### src/rtl/qspi_reg_bank_if.sv
// Byte-level link between the quad-SPI receive/transmit pair and the
// register bank: received bytes, transmitter reload handshake, frame end,
// and the QD direction flag.
interface qspi_reg_bank_if;
  logic [7:0] rxdata;
  logic       rxready;
  logic       txready;
  logic       frame_end;
  logic [7:0] txdata;
  logic       writing;

  // Serial front end: delivers bytes and events, consumes tx data
  modport master (
    output rxdata, rxready, txready, frame_end,
    input  txdata, writing
  );

  // Register bank: consumes bytes and events, supplies tx data
  modport slave (
    input  rxdata, rxready, txready, frame_end,
    output txdata, writing
  );
endinterface

### src/rtl/qspi_reg_bank.sv
// Command decoder and auto-incrementing register bank behind the quad-SPI
// slave. The first byte of each chip-select frame is a command; write
// commands store the following bytes, read commands arm the bank to stream
// register contents on the next frame.
// Optional feature macro: QSPI_REG_BANK_STATUS_EN turns the top register
// into a read-only count of completed write frames.
module qspi_reg_bank #(
  parameter int NREGS = 16
) (
  input  logic               clk,
  input  logic               resetn,
  qspi_reg_bank_if.slave     bus,
  output logic [8*NREGS-1:0] regs,
  output logic               wr_pulse,
  output logic               cmd_err
);

  localparam int AW = $clog2(NREGS);

  typedef enum logic [2:0] {S_CMD, S_WR, S_SKIP, S_RDARM, S_RD} state_t;

  state_t          state, state_mid, state_next;
  logic [AW-1:0]   ptr, ptr_mid, ptr_next, tx_ptr;
  logic            wr_en, err_set, err_clr, load_tx;
  logic            writing_q, writing_next;
  logic [7:0]      txdata_q;
  logic [7:0]      mem  [NREGS];
  logic [7:0]      view [NREGS];
  logic            cmd_ok;
`ifdef QSPI_REG_BANK_STATUS_EN
  logic            frame_done;
  logic [7:0]      status_cnt;
`endif

  assign cmd_ok      = (bus.rxdata[6:AW] == '0);
  assign bus.txdata  = txdata_q;
  assign bus.writing = writing_q;

  // Visible bank contents; the status counter replaces the top slot when enabled
  always_comb begin
    for (int i = 0; i < NREGS; i++) view[i] = mem[i];
`ifdef QSPI_REG_BANK_STATUS_EN
    view[NREGS-1] = status_cnt;
`endif
  end

  for (genvar gi = 0; gi < NREGS; gi++) begin : g_flat
    assign regs[8*gi +: 8] = view[gi];
  end

  // Next-state logic: the received byte is handled first, then frame_end acts on the result
  always_comb begin
    state_mid    = state;
    ptr_mid      = ptr;
    wr_en        = 1'b0;
    err_set      = 1'b0;
    err_clr      = 1'b0;
    load_tx      = 1'b0;
    tx_ptr       = ptr;
    writing_next = writing_q;
`ifdef QSPI_REG_BANK_STATUS_EN
    frame_done   = 1'b0;
`endif
    case (state)
      S_CMD: begin
        if (bus.rxready) begin
          if (cmd_ok) begin
            ptr_mid   = bus.rxdata[AW-1:0];
            err_clr   = 1'b1;
            state_mid = bus.rxdata[7] ? S_RDARM : S_WR;
          end else begin
            err_set   = 1'b1;
            state_mid = S_SKIP;
          end
        end
      end
      S_WR: begin
        if (bus.rxready) begin
`ifdef QSPI_REG_BANK_STATUS_EN
          wr_en = (ptr != AW'(NREGS-1));
`else
          wr_en = 1'b1;
`endif
          ptr_mid = ptr + 1'b1;
        end
      end
      S_RD: begin
        if (bus.txready) begin
          load_tx = 1'b1;
          tx_ptr  = ptr;
          ptr_mid = ptr + 1'b1;
        end
      end
      default: ;
    endcase

    state_next = state_mid;
    ptr_next   = ptr_mid;
    if (bus.frame_end) begin
      case (state_mid)
        S_RDARM: begin
          state_next   = S_RD;
          writing_next = 1'b1;
          load_tx      = 1'b1;
          tx_ptr       = ptr_mid;
          ptr_next     = ptr_mid + 1'b1;
        end
        S_RD: begin
          state_next   = S_CMD;
          writing_next = 1'b0;
        end
        S_WR: begin
          state_next = S_CMD;
`ifdef QSPI_REG_BANK_STATUS_EN
          frame_done = 1'b1;
`endif
        end
        default: state_next = S_CMD;
      endcase
    end
  end

  // State register
  always_ff @(posedge clk or negedge resetn) begin
    if (!resetn) state <= S_CMD;
    else         state <= state_next;
  end

  // Pointer, register storage, tx byte and status outputs
  always_ff @(posedge clk or negedge resetn) begin
    if (!resetn) begin
      ptr       <= '0;
      txdata_q  <= '0;
      writing_q <= 1'b0;
      wr_pulse  <= 1'b0;
      cmd_err   <= 1'b0;
      for (int i = 0; i < NREGS; i++) mem[i] <= '0;
    end else begin
      ptr       <= ptr_next;
      writing_q <= writing_next;
      wr_pulse  <= wr_en;
      if (err_set)      cmd_err <= 1'b1;
      else if (err_clr) cmd_err <= 1'b0;
      if (load_tx) txdata_q <= view[tx_ptr];
      if (wr_en)   mem[ptr] <= bus.rxdata;
    end
  end

`ifdef QSPI_REG_BANK_STATUS_EN
  // Count completed write frames, wrapping at 8 bits
  always_ff @(posedge clk or negedge resetn) begin
    if (!resetn)         status_cnt <= '0;
    else if (frame_done) status_cnt <= status_cnt + 8'd1;
  end
`endif

endmodule

### src/flat_wrapper.sv
// flat-port wrapper written by rule: the top's interface ports become plain ports
module qspi_reg_bank_flat 
#(
  parameter int NREGS = 16
)
  (clk, resetn, regs, wr_pulse, cmd_err, bus_rxdata, bus_rxready, bus_txready, bus_frame_end, bus_txdata, bus_writing);
  qspi_reg_bank_if bus_i ();
  input  logic clk;
  input  logic resetn;
  output logic [8*NREGS-1:0] regs;
  output logic wr_pulse;
  output logic cmd_err;
  input wire logic [$bits(bus_i.rxdata)-1:0] bus_rxdata;
  input wire logic [$bits(bus_i.rxready)-1:0] bus_rxready;
  input wire logic [$bits(bus_i.txready)-1:0] bus_txready;
  input wire logic [$bits(bus_i.frame_end)-1:0] bus_frame_end;
  output wire logic [$bits(bus_i.txdata)-1:0] bus_txdata;
  output wire logic [$bits(bus_i.writing)-1:0] bus_writing;
  assign bus_i.rxdata = bus_rxdata;
  assign bus_i.rxready = bus_rxready;
  assign bus_i.txready = bus_txready;
  assign bus_i.frame_end = bus_frame_end;
  assign bus_txdata = bus_i.txdata;
  assign bus_writing = bus_i.writing;
  qspi_reg_bank #(.NREGS(NREGS)) u_core (.clk(clk), .resetn(resetn), .bus(bus_i), .regs(regs), .wr_pulse(wr_pulse), .cmd_err(cmd_err));
endmodule
### config.mk
export PLATFORM = asap7
export DESIGN_NAME = qspi_reg_bank_flat
export DESIGN_NICKNAME = d
export VERILOG_FILES = /design/src/rtl/qspi_reg_bank_if.sv /design/src/rtl/qspi_reg_bank.sv /design/src/flat_wrapper.sv
export SDC_FILE = /design/constraint.sdc
export NUM_CORES = 1
export LEC_CHECK = 0
export CORE_MARGIN = 1
export CORE_UTILIZATION = 40
export CORNER = WC
export CTS_CLUSTER_SIZE = 20
export DETAILED_ROUTE_END_ITERATION = 10
export DONT_BUFFER_PORTS = 1
export PLACE_DENSITY_LB_ADDON = 0.1
export SLEW_MARGIN = 10
export SYNTH_ARGS = -nofsm -noshare
export SYNTH_HDL_FRONTEND = slang
export SYNTH_SLANG_ARGS = --single-unit
### constraint.sdc
# times in ps, capacitances in fF
create_clock -name clk -period 590 [get_ports clk]
set_clock_uncertainty 5 [all_clocks]
set_input_delay 59 -clock clk [delete_from_list [all_inputs] [get_ports clk]]
set_output_delay 59 -clock clk [all_outputs]
set_load 3 [all_outputs]
==> results.yml, run 1 <==
sta:
  worstMarginPinSlew_ps: 196.9
  holdWs_ps: 7.170
  min_period_over_period: 1.096
  period_minus_slack_ps: 646.8
  slew_headroom: 0.3846
  setup_viol: 8
  slew_violations: 0
  rsz0062_at_grt: "true"
  worst_slack_ps: -56.80
  setup_tns_ps: -432.6
  hold_viol: 0
  max_freq_mhz: 1546
job:
  cap_violations: 0
cells_and_area:
  final_cell_mix: "193 x AO21x1, 151 x INVx1, 146 x DFFASRHQNx1, 146 x TIEHIx1, 128 x NOR2x1"
  syn2layout_area_growth_pct: 14.91
  diodes: 0
  final_common_cell: "AO21x1"
  stdcell_count: 1205
  layout.nets: 1079
  layout-drive-gt1-share: 0.2095
worst_setup_path:
  r2r-end: "u_core.bus.txdata[4]"
  arrival_ps: 735
  cp-end-kind: "flip-flop"
  crit_type: "flip-flop to flip-flop"
  worstPathRequired_ps: 678
  r2r_start: "u_core.state[1]"
  worstPathMaxFanout: 20
  cp-start-kind: "flip-flop"
  rr_worst_depth: 11
  r2r_slack_ps: -57
global_routing:
  grt_start_max_net_pins: 147
  grt_pass1_wl_um: 4867
  grt_pass1_vias: 7794
  gr-total-overflow: 0
  track_usage: 0.1112
clock_network:
  clkTransAtPathRegs_ps: 26
  clk_latency_ps: 127
  cts_buffers: 17
  clock_path_buffers: 2
  clock_sinks: 146
  htreeDepth: 4
  cts_root_buf: "BUFx4"
  cts_tree: "done"
pwr:
  peakVddDrop_mv: 2.453
  p_switching_uw: 416.2
  p_leak_uw: 1.402
  combPwrFrac: 0.471
  sw_frac_of_total: 0.3880
  power_per_cell_area_nw_per_um2: 7866
  power_uw: 1073
  intPower_uw: 655.1
  seq_power_share: 0.327
  power_frac_clock: 0.202
worst_hold_path:
  worstHoldStart: "bus_rxdata[5]"
  whs_path_depth: 2
  min_to: "u_core.regs[117]"
  worstHoldPathType: "input port to flip-flop"
logic_synthesis:
  ys.warnings.count: 1
  synthCells: 890
  syn_area_per_cell_um2: 0.1333
  seq_area_frac_synth: 0.4663
  syn_area_um2: 118.7
  ys_ff_latch: 146
  ys_types: 35
route:
  ant_nets: 0
  first_iter_violations: 294
  wirelength_um: 3422
  num_vias: 8944
  avgRoutedWirePerCell_um: 2.840
  viasPerCell: 7.422
  drt_first_pass_iters: 4
  drc: 0
placed_design:
  dp_cells: 1138
  io_buffers: 0
  dpl.hpwl_um: 2252
  gp_congestion: 0.5739
  dp_slack_ps: -58.92
die:
  core_area_um2: 292.1
  start_util: 0.4063
  die_h_um: 19.23
  rows: 63
  fp.dieW_um: 19.23
  io_pins: 152
  die_area_um2: 369.6
outcome:
  status: "finished, violations left"
  violations: "negative setup slack"
## power groups by stage
| stage | registers (µW) | logic, µW | clock network, µW |
|---|---|---|---|
| 5_1_grt | 354 | 525 | 226 |
| 3_3_place_gp | 356 | 453 | 0 |
| 6_report | 350 | 505 | 217 |
| 2_1_floorplan | 340 | 404 | 0 |
| 4_1_cts | 351 | 495 | 219 |
| 3_5_place_dp | 356 | 454 | 0 |
## layout make-up
type | instances | area (µm²)
inverter | 152 | 6.663
timing repair buffer | 80 | 8.573
clock buffer | 22 | 4.199
tap | 126 | 3.674
tie | 146 | 6.386
clock inverter | 10 | 0.8894
multi-input combinational | 523 | 50.65
sequential | 146 | 55.35
fill | 1634 | 155.7
## critical path, cell delays in order (launching register included)
cell and delay [ps]:
DFFASRHQNx1 95, BUFx2 38, INVx2 14, OR5x1 79, AND4x2 46, AO21x2 64
BUFx12f 44, AO21x1 34, OA211x2 59, OR3x1 54, AOI211x1 27, AO221x2 44
## registers in the layout (all words and copies together), names as in the netlist
| name | count |
|---|---|
| u_core.ptr | 4 |
| u_core.bus.writing | 1 |
| u_core.state | 3 |
| u_core.bus.txdata | 8 |
| u_core.wr_pulse | 1 |
| u_core.regs | 128 |
| u_core.cmd_err | 1 |
## repair_timing
| action | in CTS | in global routing |
|---|---|---|
| cloned | 6 | 0 |
| hold buffers | 17 | 4 |
| endpoints found under the setup margin | 8 | 10 |
| pin swaps | 8 | 13 |
| hold endpoints to repair | 281 | 40 |
| setup buffers | 4 | 2 |
## how the worst max path moves through the flow
stage | startpoint | to | slack (ps) | depth (start not counted)
2_1_floorplan | u_core.state[1] | u_core.bus.txdata[6] | -41 | 12
3_3_place_gp | u_core.state[2] | u_core.bus.txdata[2] | -56 | 11
3_5_place_dp | u_core.state[2] | u_core.bus.txdata[2] | -59 | 11
4_1_cts | u_core.state[2] | u_core.bus.txdata[2] | -53 | 13
5_1_grt | u_core.state[2] | u_core.bus.txdata[2] | -77 | 13
6_report | u_core.state[1] | u_core.bus.txdata[4] | -57 | 11
## routing by layer
metal | share of wire | global-route usage | vias up | wire length (µm)
M5 | 0.025 | 0.02322 | 2 | 84
M6 | 0.00088 | 0 | 0 | 3
M3 | 0.50 | 0.2309 | 540 | 1724
M7 | 0 | 0 | - | 0
M4 | 0.084 | 0.03107 | 102 | 289
M1 | - | - | 3139 | -
M2 | 0.39 | 0.2573 | 5161 | 1320
## cells in the mapped netlist
cell | number | area (µm²)
AO21x1 | 193 | 16.88
INVx1 | 152 | 6.648
DFFASRHQNx1 | 146 | 55.35
NOR2x1 | 128 | 11.20
OA211x2 | 64 | 7.465
BUFx2 | 46 | 3.353
OR3x1 | 36 | 3.149
AND2x2 | 17 | 1.487
NAND2x1 | 14 | 1.225
BUFx6f | 13 | 1.895
AND3x1 | 10 | 0.8748
AND4x1 | 9 | 0.9185
AOI211x1 | 9 | 1.575
AO221x2 | 8 | 1.283
OA21x2 | 7 | 0.7144
BUFx3 | 6 | 0.5249
AOI21x1 | 4 | 0.4666
BUFx4f | 4 | 0.4666
OAI21x1 | 4 | 0.4666
XNOR2x2 | 3 | 0.4811
OR2x2 | 2 | 0.1750
OR5x1 | 2 | 0.2333
AND4x2 | 1 | 0.1166
AO211x2 | 1 | 0.2333
AO21x2 | 1 | 0.1021
AO221x1 | 1 | 0.1458
AO31x2 | 1 | 0.2333
AO32x1 | 1 | 0.1166
NOR3x1 | 1 | 0.1604
OA22x2 | 1 | 0.1458
OA33x2 | 1 | 0.1458
OAI22x1 | 1 | 0.1458
OR4x1 | 1 | 0.1021
TIEHIx1 | 1 | 0.04374
XOR2x2 | 1 | 0.1604
## cell families after synthesis
family / count (synthesis) / share of synthesized area
xor gates and xnor gates: 4 / 0.005405
AOI/OAI and AO/OA: 297 / 0.2538
and+or+nand+nor: 221 / 0.1655
other: 1 / 0.0003686
buffers and inverters: 221 / 0.1086
DFF: 146 / 0.4663
## stage by stage
step,cell area [µm²],util
global placement,126.7,0.4337
global route,136.4,0.4669
finish,136.4,0.4669
detailed placement,126.7,0.4337
CTS,134.7,0.4611
floorplan,125.1,-
(Power assumes the default switching activity.)
==> inputs of run 2 (changes only) <==
--- a/config.mk
+++ b/config.mk
@@ -11,6 +11,7 @@
 export CTS_CLUSTER_SIZE = 20
 export DETAILED_ROUTE_END_ITERATION = 10
 export DONT_BUFFER_PORTS = 1
+export MAX_ROUTING_LAYER = M5
 export PLACE_DENSITY_LB_ADDON = 0.1
 export SLEW_MARGIN = 10
 export SYNTH_ARGS = -nofsm -noshare
==> run 2 against run 1 <==
- the run still ends with negative setup slack unresolved
- worst setup slack improved by 8.7 ps
- worst hold slack improved by 1.7 ps
- cell count fell by 0.58%
==> results.yml, run 2 (synthesis results as in run 1) <==
outcome:
  status: "finished, violations left"
  violations: "negative setup slack"
clock_network:
  cts_buffers: 17
  clkTransAtPathRegs_ps: 25
  clock_sinks: 146
  cts_root_buf: "BUFx4"
  clk_latency_ps: 127
  cts_tree: "done"
  htreeDepth: 4
  clock_path_buffers: 2
sta:
  period_minus_slack_ps: 638.1
  hold_viol: 0
  max_freq_mhz: 1567
  slew_violations: 0
  slew_headroom: 0.3832
  min_period_over_period: 1.082
  worstMarginPinSlew_ps: 197.4
  worst_slack_ps: -48.13
  rsz0062_at_grt: "true"
  setup_viol: 8
pwr:
  power_uw: 1049
  power_frac_clock: 0.208
  p_leak_uw: 1.379
  peakVddDrop_mv: 2.574
  combPwrFrac: 0.456
  p_switching_uw: 405.3
  power_per_cell_area_nw_per_um2: 7739
  sw_frac_of_total: 0.3864
  intPower_uw: 642.1
  seq_power_share: 0.336
route:
  wl_m4_um: 267
  ant_nets: 0
  viasPerCell: 7.399
  avgRoutedWirePerCell_um: 2.788
  first_iter_violations: 291
  dr_wl_m3_um: 1664
  num_vias: 8864
  drc: 0
  wirelength_um: 3340
  drt-m2-wl_um: 1312
  drt_first_pass_iters: 4
die:
  die_area_um2: 369.6
  core_area_um2: 292.1
  rows: 63
  start_util: 0.4063
  fp.dieW_um: 19.23
  die_h_um: 19.23
  io_pins: 152
placed_design:
  postPlaceCellArea_um2: 126.6
  gp_congestion: 0.6195
  dp_slack_ps: -56.17
  io_buffers: 0
  dpl.hpwl_um: 2287
  dp_cells: 1137
cells_and_area:
  stdcell_count: 1198
  stdcell_area_um2: 135.5
  layout-drive-gt1-share: 0.2034
  final_common_cell: "AO21x1"
  syn2layout_area_growth_pct: 14.19
  final_cell_mix: "193 x AO21x1, 151 x INVx1, 146 x DFFASRHQNx1, 146 x TIEHIx1, 128 x NOR2x1"
  layout.nets: 1072
  diodes: 0
  largest_register_ffs: 128
worst_setup_path:
  cp-end-kind: "flip-flop"
  cp-start-kind: "flip-flop"
  worstPathRequired_ps: 678
  arrival_ps: 726
  crit_type: "flip-flop to flip-flop"
  worstPathMaxFanout: 25
global_routing:
  grt_pass1_vias: 7638
  track_usage: 0.1434
  grt_pass1_wl_um: 4815
  gr-total-overflow: 0
  grt_start_max_net_pins: 147
worst_hold_path:
  worstHoldPathType: "input port to flip-flop"
job:
  cap_violations: 0
## run 2: cell types whose count changed in the layout (fill, tap and decap cells not counted), sizes merged
cell,delta
BUF,-7
CKINVDC,+1
INV,-1
## run 2: worst paths after layout
path,startpoint,end,slack [ps],depth (start not counted)
worst max-delay path,u_core.state[1],u_core.bus.txdata[3],-48,11
min in group asynchronous,resetn,u_core.regs[98],19,5
worst min-delay path,bus_rxdata[4],u_core.state[1],9,4
worst max register to register,u_core.state[1],u_core.bus.txdata[3],-48,11
max in group asynchronous,resetn,u_core.ptr[2],361,7
worst min register to register,u_core.bus.writing,u_core.bus.writing,97,2
## run 2: routing by layer
| layer | vias up | part of all wire | global-route usage |
|---|---|---|---|
| M7 | - | 0 | - |
| M6 | 0 | 0 | - |
| M5 | 0 | 0.028 | 0.02300 |
| M4 | 101 | 0.080 | 0.03150 |
| M3 | 505 | 0.50 | 0.2268 |
| M2 | 5133 | 0.39 | 0.2549 |
| M1 | 3125 | - | - |
## run 2: critical path: stages (launching register included)
cell         delay (ps)
DFFASRHQNx1         100
BUFx3                42
AND3x1               29
AND2x2               31
OR3x1                60
AO21x2               63
BUFx6f               48
AO21x1               39
OA211x2              58
OR3x1                53
NAND2x1              24
AO221x2              42
## run 2: power by group through the flow
stage               clock (µW)  sequential (µW)  combinational [µW]
global placement             0              357                 450
floorplan                    0              340                 404
CTS                        220              352                 477
global route               228              356                 500
detailed placement           0              357                 452
finish                     219              352                 478
## run 2: layout make-up
class	instances	area [µm²]
fill	1621	156.6
sequential	146	55.35
multi-input combinational	523	50.59
timing repair buffer	73	7.538
inverter	152	6.678
tie	146	6.386
clock buffer	22	4.257
tap	126	3.674
clock inverter	10	1.050
## run 2: per-stage QoR
step	hold WS [ps]	setup TNS (ps)	utilization
after global placement	32.38	-365.3	0.4333
final	8.867	-337.2	0.4640
after global routing	1.833	-512.6	0.4640
after floorplan	25.75	-320.8	-
after detailed placement	31.40	-376.8	0.4333
after CTS	3.940	-293.7	0.4600
## run 2: what timing repair did
item	in CTS	in global routing
setup endpoints to repair	8	10
hold buffers	17	4
setup buffers	4	0
pin swaps	4	1
gates cloned	2	0
endpoints found under the hold margin	281	34
==> inputs of run 3 (changes only) <==
--- a/config.mk
+++ b/config.mk
@@ -5,6 +5,7 @@
 export SDC_FILE = /design/constraint.sdc
 export NUM_CORES = 1
 export LEC_CHECK = 0
+export ABC_AREA = 1
 export CORE_MARGIN = 1
 export CORE_UTILIZATION = 40
 export CORNER = WC
==> run 3 against run 2 <==
- the run still ends with negative setup slack unresolved
- cell count is 12% higher
- sequential power decreased by 25%
- maximum frequency grew 6.5%
- largest cell class is now multi-input gates
- sequential share of layout area fell by 4.3 points
- count of clock-buffer cells in the layout shrank 1
- die area up 9.8%
- highest routed layer unchanged
- combinational power fell by 29%
- sequential cell count is the same
- clock power is 3% lower
- critical endpoint is now u_core.bus.txdata[7]
==> results.yml, run 3 <==
outcome:
  status: "finished, violations left"
  violations: "negative setup slack"
global_routing:
  busiest_layer: "M2"
  grt_pass1_wl_um: 5200
  gr-total-overflow: 0
  use_m2: 0.2691
  grt_pass1_vias: 7974
  grt_use_m3: 0.1936
  track_usage: 0.1399
  grt_start_max_net_pins: 147
  m4_usage: 0.04176
sta:
  setup_viol: 8
  slew_headroom: 0.4772
  period_minus_slack_ps: 599.3
  max_freq_mhz: 1669
  slew_violations: 0
  worst_slack_ps: -9.329
  hold_viol: 0
  min_period_over_period: 1.016
  holdWs_ps: 6.458
  worstMarginPinSlew_ps: 167.3
  rsz0062_at_grt: "true"
logic_synthesis:
  ys_async_sr_fraction: 1.000
  ys_top_cells_by_area: "DFFASRHQNx1 42%, NOR2x1 13%, AO21x1 8.6%"
  synthFlopType: "DFFASRHQNx1"
  synth_commonest_cells: "193 x NOR2x1, 164 x INVx1, 146 x DFFASRHQNx1, 130 x AO21x1, 85 x OAI21x1"
  synthCells: 1005
  syn_area_um2: 131.7
  seq_area_frac_synth: 0.4202
  yosys.area.top_type: "DFFASRHQNx1"
  ys.warnings.count: 1
  ys_ff_latch: 146
  yosysMostFrequentCell: "NOR2x1"
  syn_area_per_cell_um2: 0.1311
  yosys.area.top_type_share: 0.4202
  ys_types: 31
cells_and_area:
  seq_area_um2: 55.35
  largest_register_ffs: 128
  multi_input_area_um2: 62.43
  final_cell_mix: "192 x NOR2x1, 162 x INVx1, 146 x DFFASRHQNx1, 146 x TIEHIx1, 130 x AO21x1"
  diodes: 0
  layout-drive-gt1-share: 0.1805
  stdcell_count: 1345
  final_common_cell: "NOR2x1"
  syn2layout_area_growth_pct: 15.10
  filler_cell_count: 1774
  stdcell_area_um2: 151.6
  layout.nets: 1213
route:
  ant_nets: 0
  drt_first_pass_iters: 4
  avgRoutedWirePerCell_um: 2.656
  wirelength_um: 3572
  viasPerCell: 6.906
  num_vias: 9288
  drc: 0
  first_iter_violations: 224
worst_setup_path:
  r2r_slack_ps: -9
  worstPathRequired_ps: 678
  path_cells: "NAND2x2, NOR3x2, BUFx6f, AOI21x1, NOR3x1, BUFx6f, BUFx3, AOI21x1, BUFx6f, BUFx12f, OAI21x1, AOI21x1, OAI21x1, AOI21x1"
  worstPathMaxFanout: 6
  critPathLaunch: "u_core.state[0]"
  path_buf_inv: 5
  rr_worst_depth: 14
  crit_type: "flip-flop to flip-flop"
  cpMaxStageDelayCell: "DFFASRHQNx1"
  cp-end-kind: "flip-flop"
  arrival_ps: 688
  path_delay_family: "buffers and inverters"
  r2r_start: "u_core.state[0]"
  critPathMaxStageDelay_ps: 109
  cp-start-kind: "flip-flop"
  r2r-end: "u_core.bus.txdata[7]"
  cpMostUsedCell: "AOI21x1"
pwr:
  intPower_uw: 488.8
  power_per_cell_area_nw_per_um2: 5388
  power_frac_clock: 0.261
  peakVddDrop_mv: 1.943
  combPwrFrac: 0.417
  p_leak_uw: 1.663
  p_switching_uw: 326.5
  sw_frac_of_total: 0.3997
  seq_power_share: 0.323
placed_design:
  postPlaceCellArea_um2: 141.5
  dp_slack_ps: -14.12
  dp_cells: 1274
  io_buffers: 0
  dpl.hpwl_um: 2526
  gp_congestion: 0.6039
clock_network:
  htreeDepth: 4
  cts_buffers: 17
  clock_sinks: 146
  clk_latency_ps: 127
  clock_path_buffers: 2
  cts_root_buf: "BUFx4"
  clkTransAtPathRegs_ps: 26
  cts_tree: "done"
die:
  fp.dieW_um: 20.15
  core_area_um2: 322.4
  die_area_um2: 405.9
  rows: 66
  io_pins: 152
  die_h_um: 20.15
  start_util: 0.4086
worst_hold_path:
  worstHoldPathType: "input port to flip-flop"
  worstHoldStart: "bus_rxdata[4]"
  min_to: "u_core.state[2]"
  whs_path_depth: 4
job:
  cap_violations: 0
## run 3: cell types whose count changed after synthesis, sizes merged, moves of 16 or more
cell and delta:
INV +16, NOR2 +78, AND2 +35, OR3 -31
AO21 -64, OA211 -63, NAND3 +19, AOI21 +65
OAI21 +81
## run 3: worst max-delay path by stage
stage / end / cells past startpoint
detailed placement: u_core.bus.txdata[0] / 15
global placement: u_core.bus.txdata[4] / 15
finish: u_core.bus.txdata[7] / 14
global route: u_core.bus.txdata[3] / 15
floorplan: u_core.bus.txdata[5] / 16
CTS: u_core.bus.txdata[5] / 16
## run 3: metrics by stage
stage	TNS, ps	total power [µW]	utilization
4_1_cts	-25.65	815.9	0.4636
3_5_place_dp	-82.02	582.8	0.4388
2_1_floorplan	-188.0	543.7	-
6_report	-50.95	816.9	0.4703
3_3_place_gp	-62.71	582.1	0.4388
5_1_grt	-195.9	847.7	0.4703
## run 3: worst register-to-register path, delay by kind of cell, from the launching register on
kind | cells | stage delay (ps)
buffers and inverters | 5 | 176
AOI/OAI and AO/OA | 6 | 148
and+or+nand+nor | 3 | 127
DFF | 1 | 109
## run 3: logic make-up (layout without fill, tap and decap cells)
kind of cell | after synthesis | after routing | share of synthesized area
DFF | 146 | 146 | 0.4202
xor gates and xnor gates | 3 | 3 | 0.003653
AOI/OAI and AO/OA | 290 | 290 | 0.2281
and+or+nand+nor | 328 | 328 | 0.2416
other | 1 | 146 | 0.0003321
buffers and inverters | 237 | 300 | 0.1060
## run 3: cell type report
| class | instances | share of cell area |
|---|---|---|
| multi-input combinational | 621 | 0.4118 |
| tie | 146 | 0.04212 |
| clock inverter | 11 | 0.006251 |
| timing repair buffer | 100 | 0.07357 |
| sequential | 146 | 0.3651 |
| clock buffer | 21 | 0.02635 |
| tap | 132 | 0.02539 |
| inverter | 168 | 0.04943 |
## run 3: power by group through the flow
stage	registers, µW	clock network, µW	logic (µW)
3_5_place_dp	268	0	315
5_1_grt	265	224	359
2_1_floorplan	262	0	282
6_report	264	213	340
4_1_cts	264	216	336
3_3_place_gp	268	0	314
## run 3: layer usage
layer,wire [µm],vias to the layer above
M1,-,3373
M2,1505,5274
M3,1603,537
M4,358,104
M5,104,0
M6,0,0
M7,0,-
## run 3: repair_timing
action	4_1_cts	5_1_grt
endpoints found under the setup margin	8	32
hold buffers	19	6
setup buffers	9	1
pin swaps	14	29
hold endpoints to repair	280	52
gates cloned	2	0
